[src/rtl/debounced_input_bank.sv]
// -----------------------------------------------------------------------------
// debounced_input_bank
//
// A bank of CHANNELS independent input conditioners behind a small
// memory-mapped register file. Each channel synchronises its raw input,
// debounces it, and reports debounced press/release edges. Edges that match
// the channel's EDGE_SEL bit latch into a sticky EVENTS flag. irq is the OR
// of the EVENTS flags that are enabled in IRQ_EN.
//
// Ports
//   clk       system clock, all state on the rising edge
//   rst_n     asynchronous active-low reset
//   din       raw asynchronous inputs, one bit per channel
//   io_addr   register byte offset (0x0 STATE, 0x4 EVENTS, 0x8 EDGE_SEL, 0xC IRQ_EN)
//   io_we     write strobe
//   io_re     read strobe
//   io_wdata  write data
//   io_rdata  registered read data; holds its value while io_re is low
//   level     debounced levels
//   irq       |(EVENTS & IRQ_EN)
// -----------------------------------------------------------------------------

// -----------------------------------------------------------------------------
// dib_channel: one input channel.
//
// Ports
//   clk, rst_n  clock and asynchronous active-low reset
//   din_i       raw asynchronous input
//   level_o     debounced level
//   rise_o      high in the cycle before the edge on which level_o goes 0->1
//   fall_o      high in the cycle before the edge on which level_o goes 1->0
// -----------------------------------------------------------------------------
module dib_channel #(
    parameter int DEBOUNCE_CYCLES = 100000,
    parameter int SYNC_STAGES     = 2
) (
    input  logic clk,
    input  logic rst_n,
    input  logic din_i,
    output logic level_o,
    output logic rise_o,
    output logic fall_o
);

    logic [SYNC_STAGES-1:0] sync_q;
    logic                   sync;

    always_ff @(posedge clk or negedge rst_n) begin
        if (!rst_n) begin
            sync_q <= '0;
        end else begin
            sync_q <= {sync_q[SYNC_STAGES-2:0], din_i};
        end
    end

    assign sync = sync_q[SYNC_STAGES-1];

    if (DEBOUNCE_CYCLES == 0) begin : g_bypass
        // The last synchroniser flop is the level register. It changes on the
        // next edge whenever the stage feeding it differs, so the edge pulses
        // are taken from that comparison to line up with the level change.
        assign level_o = sync;
        assign rise_o  = sync_q[SYNC_STAGES-2] & ~sync;
        assign fall_o  = ~sync_q[SYNC_STAGES-2] & sync;
    end else begin : g_debounce
        localparam int            CW   = $clog2(DEBOUNCE_CYCLES + 1);
        localparam logic [CW-1:0] LAST = CW'(DEBOUNCE_CYCLES - 1);

        logic [CW-1:0] cnt_q, cnt_d;
        logic          level_q, level_d;
        logic          toggle;

        // The counter only runs while sync disagrees with level, so any
        // bounce back to the current level restarts the count from zero.
        always_comb begin
            cnt_d   = '0;
            level_d = level_q;
            toggle  = 1'b0;
            if (sync != level_q) begin
                if (cnt_q == LAST) begin
                    level_d = ~level_q;
                    toggle  = 1'b1;
                end else begin
                    cnt_d = cnt_q + CW'(1);
                end
            end
        end

        always_ff @(posedge clk or negedge rst_n) begin
            if (!rst_n) begin
                cnt_q   <= '0;
                level_q <= 1'b0;
            end else begin
                cnt_q   <= cnt_d;
                level_q <= level_d;
            end
        end

        assign level_o = level_q;
        assign rise_o  = toggle & ~level_q;
        assign fall_o  = toggle & level_q;
    end

endmodule

module debounced_input_bank #(
    parameter int CHANNELS        = 5,
    parameter int DEBOUNCE_CYCLES = 100000,
    parameter int SYNC_STAGES     = 2
) (
    input  logic                clk,
    input  logic                rst_n,
    input  logic [CHANNELS-1:0] din,
    input  logic [3:0]          io_addr,
    input  logic                io_we,
    input  logic                io_re,
    input  logic [31:0]         io_wdata,
    output logic [31:0]         io_rdata,
    output logic [CHANNELS-1:0] level,
    output logic                irq
);

    localparam logic [1:0] REG_STATE  = 2'd0;
    localparam logic [1:0] REG_EVENTS = 2'd1;
    localparam logic [1:0] REG_EDGE   = 2'd2;
    localparam logic [1:0] REG_IRQEN  = 2'd3;

    logic [CHANNELS-1:0] rise, fall;
    logic [CHANNELS-1:0] ev_set, ev_clr;
    logic [CHANNELS-1:0] events_q, events_d;
    logic [CHANNELS-1:0] edge_sel_q, edge_sel_d;
    logic [CHANNELS-1:0] irq_en_q, irq_en_d;
    logic [31:0]         rdata_q, rdata_d;
    logic                aligned;
    logic [CHANNELS-1:0] wbits;
    logic                unused_wdata;

    for (genvar i = 0; i < CHANNELS; i++) begin : g_ch
        dib_channel #(
            .DEBOUNCE_CYCLES (DEBOUNCE_CYCLES),
            .SYNC_STAGES     (SYNC_STAGES)
        ) u_ch (
            .clk     (clk),
            .rst_n   (rst_n),
            .din_i   (din[i]),
            .level_o (level[i]),
            .rise_o  (rise[i]),
            .fall_o  (fall[i])
        );
    end

    // Offsets with non-zero low bits are holes in the map.
    assign aligned      = (io_addr[1:0] == 2'b00);
    assign wbits        = io_wdata[CHANNELS-1:0];
    assign unused_wdata = ^io_wdata;

    always_comb begin
        // EDGE_SEL bit 0 selects rising (press), 1 selects falling (release).
        ev_set     = (rise & ~edge_sel_q) | (fall & edge_sel_q);
        ev_clr     = '0;
        edge_sel_d = edge_sel_q;
        irq_en_d   = irq_en_q;
        if (io_we && aligned) begin
            case (io_addr[3:2])
                REG_EVENTS: ev_clr     = wbits;
                REG_EDGE:   edge_sel_d = wbits;
                REG_IRQEN:  irq_en_d   = wbits;
                default:    ;
            endcase
        end
        // A new event wins over a coincident W1C on the same bit.
        events_d = (events_q & ~ev_clr) | ev_set;
    end

    // Read data is taken from the current flops, so a same-cycle write is
    // not yet visible to the read.
    always_comb begin
        rdata_d = rdata_q;
        if (io_re) begin
            rdata_d = '0;
            if (aligned) begin
                case (io_addr[3:2])
                    REG_STATE:  rdata_d = 32'(level);
                    REG_EVENTS: rdata_d = 32'(events_q);
                    REG_EDGE:   rdata_d = 32'(edge_sel_q);
                    REG_IRQEN:  rdata_d = 32'(irq_en_q);
                    default:    rdata_d = '0;
                endcase
            end
        end
    end

    always_ff @(posedge clk or negedge rst_n) begin
        if (!rst_n) begin
            events_q   <= '0;
            edge_sel_q <= '0;
            irq_en_q   <= '0;
            rdata_q    <= '0;
        end else begin
            events_q   <= events_d;
            edge_sel_q <= edge_sel_d;
            irq_en_q   <= irq_en_d;
            rdata_q    <= rdata_d;
        end
    end

    assign io_rdata = rdata_q;
    assign irq      = |(events_q & irq_en_q);

endmodule

[config.mk]
export PLATFORM = ihp-sg13g2
export DESIGN_NAME = debounced_input_bank
export DESIGN_NICKNAME = d
export VERILOG_FILES = /design/src/rtl/debounced_input_bank.sv
export SDC_FILE = /design/constraint.sdc
export NUM_CORES = 1
export LEC_CHECK = 0
export ABC_CLOCK_PERIOD_IN_PS = 1100
export BUFFER_PORTS_ARGS = -buffer_cell sg13g2_buf_4
export CAP_MARGIN = 10
export CORE_ASPECT_RATIO = 0.6
export CORE_UTILIZATION = 40
export DETAILED_ROUTE_END_ITERATION = 8
export GPL_TIMING_DRIVEN = 0
export PLACE_DENSITY = 0.64
export RECOVER_POWER = 50
export SLEW_MARGIN = 20
export SYNTH_ARGS = -nofsm -noshare
export SYNTH_HDL_FRONTEND = slang
export SYNTH_SLANG_ARGS = --single-unit
export TNS_END_PERCENT = 1
[constraint.sdc]
create_clock -name clk -period 1.1 [get_ports clk]
set_input_delay 0.22 -clock clk [delete_from_list [all_inputs] [get_ports clk]]
set_output_delay 0.22 -clock clk [all_outputs]
set_load 0.1 [all_outputs]
==> results of run 1 <==
[worst paths after layout]
check                                                         end                        startpoint  slack, ns
worst max register to register  g_ch[4].u_ch.g_debounce.cnt_q[14]  g_ch[4].u_ch.g_debounce.cnt_q[0]      -0.04
worst max-delay path                                          irq                       events_q[3]      -0.09
worst min register to register             g_ch[3].u_ch.sync_q[1]            g_ch[3].u_ch.sync_q[0]       0.19
worst min-delay path                                  irq_en_q[2]                       io_wdata[2]       0.07
min in group asynchronous        g_ch[0].u_ch.g_debounce.cnt_q[9]                             rst_n       0.26
max in group asynchronous        g_ch[4].u_ch.g_debounce.cnt_q[2]                             rst_n       0.23
[state kept, by name (all words and copies together), names as in the netlist]
signal / cells
g_ch.u_ch.g_debounce.cnt_q: 85
g_ch.u_ch.level_o: 5
irq_en_q: 5
g_ch.u_ch.sync_q: 10
events_q: 5
io_rdata: 5
edge_sel_q: 5
[cells in the mapped netlist (6+ instances only)]
library cell | instances | share of area (%)
xnor2_1 | 43 | 5.7
buf_8 | 6 | 1.3
and4_1 | 14 | 1.8
a21oi_1 | 16 | 1.3
nor2b_1 | 11 | 0.91
nand3_1 | 22 | 1.8
and2_1 | 8 | 0.66
nand4_1 | 30 | 3.0
inv_1 | 26 | 1.3
or3_1 | 13 | 1.5
o21ai_1 | 35 | 2.9
buf_2 | 16 | 1.3
mux2_1 | 6 | 0.99
a22oi_1 | 7 | 0.69
nor4_1 | 17 | 1.7
buf_1 | 49 | 3.2
nand2_1 | 39 | 2.6
nor2_1 | 84 | 5.5
dfrbpq_1 | 120 | 53
xor2_1 | 29 | 3.8
nor3_1 | 10 | 0.82
[routing by layer]
metal,routed length [microns],vias to the layer above,GRT usage [%],share of wire [%]
Metal1,-,2438,-,-
Metal5,0,-,0,0
Metal3,8320,55,10.1,44
Metal2,10400,2058,16.1,55
Metal4,301,0,0,1.6
[final cells by class]
class,instances,area (sq um)
repair buffers,66,869
fillers,1447,12800
clock buffers,49,1500
inverters,26,142
tie cells,27,196
multi-input cells,401,4390
clock inverters,8,43.5
flip-flops and latches,120,5910
plain buffers,76,798
[repair_timing]
action | in CTS | in global routing
resized for setup | 37 | 28
endpoints found under the hold margin | 5 | 0
endpoints found under the setup margin | 51 | 56
pin swaps | 12 | 8
hold buffers | 5 | 0
setup buffers | 3 | 0
[where the power goes]
group / switching (mW) / internal, mW
combinational: 0.503 / 0.233
clock: 1.73 / 4.32
sequential: 0.104 / 6.14
[worst max-delay path: stages, from the launching register on]
cell and delay, ns:
dfrbpq_1 0.19, a22oi_1 0.09, nand3_1 0.17, buf_8 0.16
[logic make-up (layout without fill, tap and decap cells)]
logic type / count (synthesis) / after routing / share of synthesized area (%)
and+or+nand+nor: 257 / 257 / 21.3
DFF: 120 / 120 / 53.4
buffers and inverters: 102 / 225 / 7.78
xor gates and xnor gates: 72 / 72 / 9.50
AOI/OAI and AO/OA: 61 / 61 / 5.26
muxes: 11 / 11 / 2.72
other: 1 / 27 / 0.0660
[metrics by stage]
step,worst slack (ns),std cells,hold slack [ns],instance area (sq um),power [mW]
6_report,-0.0889,773,0.0709,13900,13.0
5_1_grt,-0.160,773,0.0561,13900,13.4
4_1_cts,-0.106,773,0.0573,13700,13.1
3_5_place_dp,-0.171,708,0.184,11800,6.97
3_3_place_gp,-0.172,676,0.186,11600,6.93
2_1_floorplan,-0.0326,650,0.184,11200,6.74
==> flow_metrics.py, run 1 <==
metrics = {
    "synth": {
        "ys_seq_area_share_pct": 53.4,
        "synth_seq_cells": 120,
        "yosys.cell_types.count": 31,
        "synthCells": 624,
        "synth_ff_type": "dfrbpq_1",
        "netlist_area_sq_mm": 0.0110,
        "synth_warnings": 1,
        "synth.avg_cell_area_sq_um": 17.6,
    },
    "sta": {
        "slew_violations": 0,
        "finalWorstSetupSlack_ns": -0.0889,
        "rsz0062_at_grt": "yes",
        "post-route-period-util_pct": 108,
        "slew_headroom_pct": 88.1,
        "worst_pin_slew_ns": 0.298,
        "drv_fanout": 1,
        "fin_crit_ns": 1.19,
        "finalHoldViolations": 0,
        "setup_tns_ns": -0.243,
        "fmax_mhz": 841,
        "finalSetupViolCount": 7,
        "finClkSkew_ns": 0.00847,
    },
    "clocking": {
        "root_buffer": "buf_8",
        "clockBufferDepth": 3,
        "numCtsBuffers": 49,
        "h-tree-depth": 5,
        "insertion_delay_ns": 0.37,
        "cts.sinks": 120,
        "cts.clk_slew.worst_paths_ns": 0.02,
        "cts_tree": "done",
    },
    "finish": {
        "final_common_cell": "dfrbpq_1",
        "layout_common_cells": "102 x dfrbpq_1, 84 x nor2_1, 77 x buf_1",
        "antenna_cells": 0,
        "fin_util_pct": 52.0,
        "finalNetCount": 812,
        "syn2layout_area_growth_pct": 25.9,
        "drive_above_1_share_pct": 17.7,
    },
    "detailed_routing": {
        "wirelength_microns": 19100,
        "drtIter0Drc": 219,
        "via_per_inst": 5.89,
        "drtPass1Iterations": 4,
        "vias": 4551,
        "antenna_left": 0,
        "wl_per_cell_microns": 24.7,
        "drc_errors": 0,
    },
    "global_routing": {
        "track_usage_pct": 6.39,
        "antenna_found_initial": 0,
        "grt_pass1_vias": 4765,
        "grt_pass1_wl_microns": 30700,
        "grt_overflow": 0,
        "grt_max_degree": 17,
    },
    "power": {
        "power_density_mw_per_mm2": 941,
        "p_leak_nw": 901,
        "irDropWorstVdd_v": 0.0168,
    },
    "die": {
        "dieArea_sq_mm": 0.0407,
        "tap-cell-count": 0,
        "dieWidth_microns": 249,
        "core_area_sq_mm": 0.0266,
        "initial_core_util_pct": 41.3,
        "ios": 83,
        "rows": 33,
        "die_h_microns": 163,
    },
    "critical_path": {
        "arrival_ns": 0.97,
        "required_ns": 0.88,
        "worstSetupPathType": "flip-flop to primary output",
        "crit_fanout": 3,
        "rr_worst_depth": 8,
        "cp-end-kind": "primary output",
        "crit_path_start_kind": "flip-flop",
    },
    "status": {
        "status": "complete, but fails checks",
        "violations": "fanout limit, setup timing",
    },
    "worst_hold_path": {
        "min_path_type": "primary input to flip-flop",
        "hold_depth": 3,
    },
    "placed_design": {
        "hpwl_microns": 13600,
        "routabilityCongestion": 0.450,
        "io_buffers": 26,
    },
    "run": {
        "maxCapViolations": 0,
    },
}
Note: power is estimated with default switching activity, not from simulation.
==> inputs of run 2 (changes only) <==
--- a/config.mk
+++ b/config.mk
@@ -10,9 +10,10 @@
 export CAP_MARGIN = 10
 export CORE_ASPECT_RATIO = 0.6
 export CORE_UTILIZATION = 40
+export CTS_BUF_LIST = sg13g2_buf_16
 export DETAILED_ROUTE_END_ITERATION = 8
 export GPL_TIMING_DRIVEN = 0
-export PLACE_DENSITY = 0.64
+export PLACE_DENSITY = 0.67
 export RECOVER_POWER = 50
 export SLEW_MARGIN = 20
 export SYNTH_ARGS = -nofsm -noshare
==> flow_metrics.py, run 2 (synthesis gave the netlist of run 1 again) <==
metrics = {
    "detailed_routing": {
        "via_per_inst": 5.98,
        "dr.max_layer_used": "Metal4",
        "wl_per_cell_microns": 25.0,
        "wl_metal2_microns": 10700,
        "wl_metal3_microns": 8530,
        "drtIter0Drc": 329,
        "antenna_left": 0,
        "dr_wl_metal4_microns": 399,
        "wirelength_microns": 19600,
        "drc_errors": 0,
        "vias": 4706,
        "drtPass1Iterations": 4,
    },
    "finish": {
        "layout.cells.non_filler": 787,
        "largest_register_ffs": 85,
        "final_area_sq_mm": 0.0146,
        "syn2layout_area_growth_pct": 32.4,
        "layout_common_cells": "103 x dfrbpq_1, 96 x buf_1, 84 x nor2_1",
        "fillCellCount": 1372,
        "largest-register": "g_ch.u_ch.g_debounce.cnt_q",
        "finalNetCount": 826,
        "final_common_cell": "dfrbpq_1",
        "antenna_cells": 0,
        "drive_above_1_share_pct": 17.3,
        "largestRegisters": "g_ch.u_ch.g_debounce.cnt_q x85, g_ch.u_ch.sync_q x10",
    },
    "sta": {
        "fin_crit_ns": 1.12,
        "slew_violations": 0,
        "setup_tns_ns": -0.0898,
        "finalSetupViolCount": 6,
        "rsz0062_at_grt": "yes",
        "worst_pin_slew_ns": 0.273,
        "finalHoldViolations": 0,
        "fmax_mhz": 889,
        "finClkSkew_ns": 0.00561,
        "drv_fanout": 1,
        "post-route-period-util_pct": 102,
        "slew_headroom_pct": 89.1,
        "worst_hold_slack_ns": 0.158,
        "finalWorstSetupSlack_ns": -0.0245,
    },
    "clocking": {
        "h-tree-depth": 5,
        "cts_tree": "done",
        "cts.clk_slew.worst_paths_ns": 0.02,
        "root_buffer": "buf_16",
        "numCtsBuffers": 49,
        "ctsHoldBuffers": 0,
        "clockBufferDepth": 3,
        "cts.sinks": 120,
        "insertion_delay_ns": 0.28,
    },
    "critical_path": {
        "cp-end-kind": "flip-flop",
        "crit_fanout": 7,
        "crit_slowest_cell": "mux2_1",
        "arrival_ns": 1.28,
        "critPathBufInv": 2,
        "path_cells": "buf_8, nand4_1, buf_2, or2_2, nor4_2, mux2_1",
        "critPathTopFamily": "simple AND/OR/NAND/NOR gates",
        "required_ns": 1.26,
        "crit_path_start_kind": "flip-flop",
        "critical-path-max-stage-delay_ns": 0.19,
        "worstSetupPathType": "flip-flop to flip-flop",
    },
    "power": {
        "irDropWorstVdd_v": 0.0105,
        "p_leak_nw": 882,
        "power_density_mw_per_mm2": 1060,
    },
    "placed_design": {
        "pre_cts_ws_ns": -0.308,
        "dpl-instance-area_sq_mm": 0.0118,
        "hpwl_microns": 13700,
        "dp_cells": 710,
        "io_buffers": 26,
        "routabilityCongestion": 0.456,
    },
    "die": {
        "dieWidth_microns": 249,
        "tap-cell-count": 0,
        "initial_core_util_pct": 41.3,
        "die_h_microns": 163,
        "ios": 83,
        "core_area_sq_mm": 0.0266,
        "rows": 33,
        "dieArea_sq_mm": 0.0407,
    },
    "global_routing": {
        "grt_pass1_vias": 4854,
        "grt_max_degree": 17,
        "grt_overflow": 0,
        "track_usage_pct": 6.52,
        "grt_pass1_wl_microns": 31400,
        "antenna_found_initial": 0,
    },
    "worst_hold_path": {
        "min_path_type": "primary input to flip-flop",
    },
    "status": {
        "violations": "fanout limit, setup timing",
        "status": "complete, but fails checks",
    },
    "run": {
        "maxCapViolations": 0,
    },
}
## run 2: changes by cell type in the layout (fill, tap and decap cells not counted), sizes merged
cell,change
buf,+18
dlygate4sd3,-5
dlygate4sd2,+1
## run 2: final timing paths
check | start | end | slack, ns | cells past startpoint
hold reg to reg | g_ch[1].u_ch.sync_q[0] | g_ch[1].u_ch.sync_q[1] | 0.19 | 0
min in group asynchronous | rst_n | g_ch[2].u_ch.g_debounce.cnt_q[7] | 0.53 | 3
setup / recovery | g_ch[0].u_ch.g_debounce.cnt_q[0] | g_ch[0].u_ch.g_debounce.cnt_q[14] | -0.02 | 6
max in group asynchronous | rst_n | events_q[1] | 0.08 | 5
hold / removal | io_wdata[0] | edge_sel_q[0] | 0.16 | 3
setup reg to reg | g_ch[0].u_ch.g_debounce.cnt_q[0] | g_ch[0].u_ch.g_debounce.cnt_q[14] | -0.02 | 6
## run 2: area by class of cell
| type | count | area, sq um | share of cell area [%] |
|---|---|---|---|
| Clock buffer | 49 | 2220 | 15.3 |
| Multi-Input combinational cell | 401 | 4380 | 30.1 |
| Inverter | 26 | 142 | 0.971 |
| Clock inverter | 8 | 43.5 | 0.299 |
| Buffer | 75 | 784 | 5.38 |
| Timing Repair Buffer | 81 | 891 | 6.11 |
| Tie cell | 27 | 196 | 1.34 |
| Sequential cell | 120 | 5910 | 40.6 |
## run 2: timing repair
action                                  in CTS  in global routing
endpoints found under the setup margin      48                 62
hold endpoints to repair                     0                  0
pin swaps                                   10                 12
resized for setup                           26                 33
cloned                                       0                  0
setup buffers                                2                 19
## run 2: metal layers
metal | vias up | global-route usage [%]
Metal5 | - | 0
Metal4 | 0 | 0
Metal3 | 91 | 10.3
Metal2 | 2146 | 16.5
Metal1 | 2469 | -
## run 2: per-stage QoR
step | power [mW] | utilization, %
final | 15.5 | 54.7
after global routing | 15.9 | 54.7
after CTS | 15.5 | 53.5
after detailed placement | 6.97 | 44.4
after global placement | 6.93 | 43.4
after floorplan | 6.74 | -
## run 2: tightest hold or removal path, stage by stage
cell,delay (ns)
buf_4,0.06
inv_1,0.06
o21ai_1,0.06
## run 2: power breakdown
group          switching (mW)  internal [mW]  total (mW)
logic                   0.511          0.236       0.747
clock network            2.06           6.46        8.52
registers              0.0994           6.15        6.25
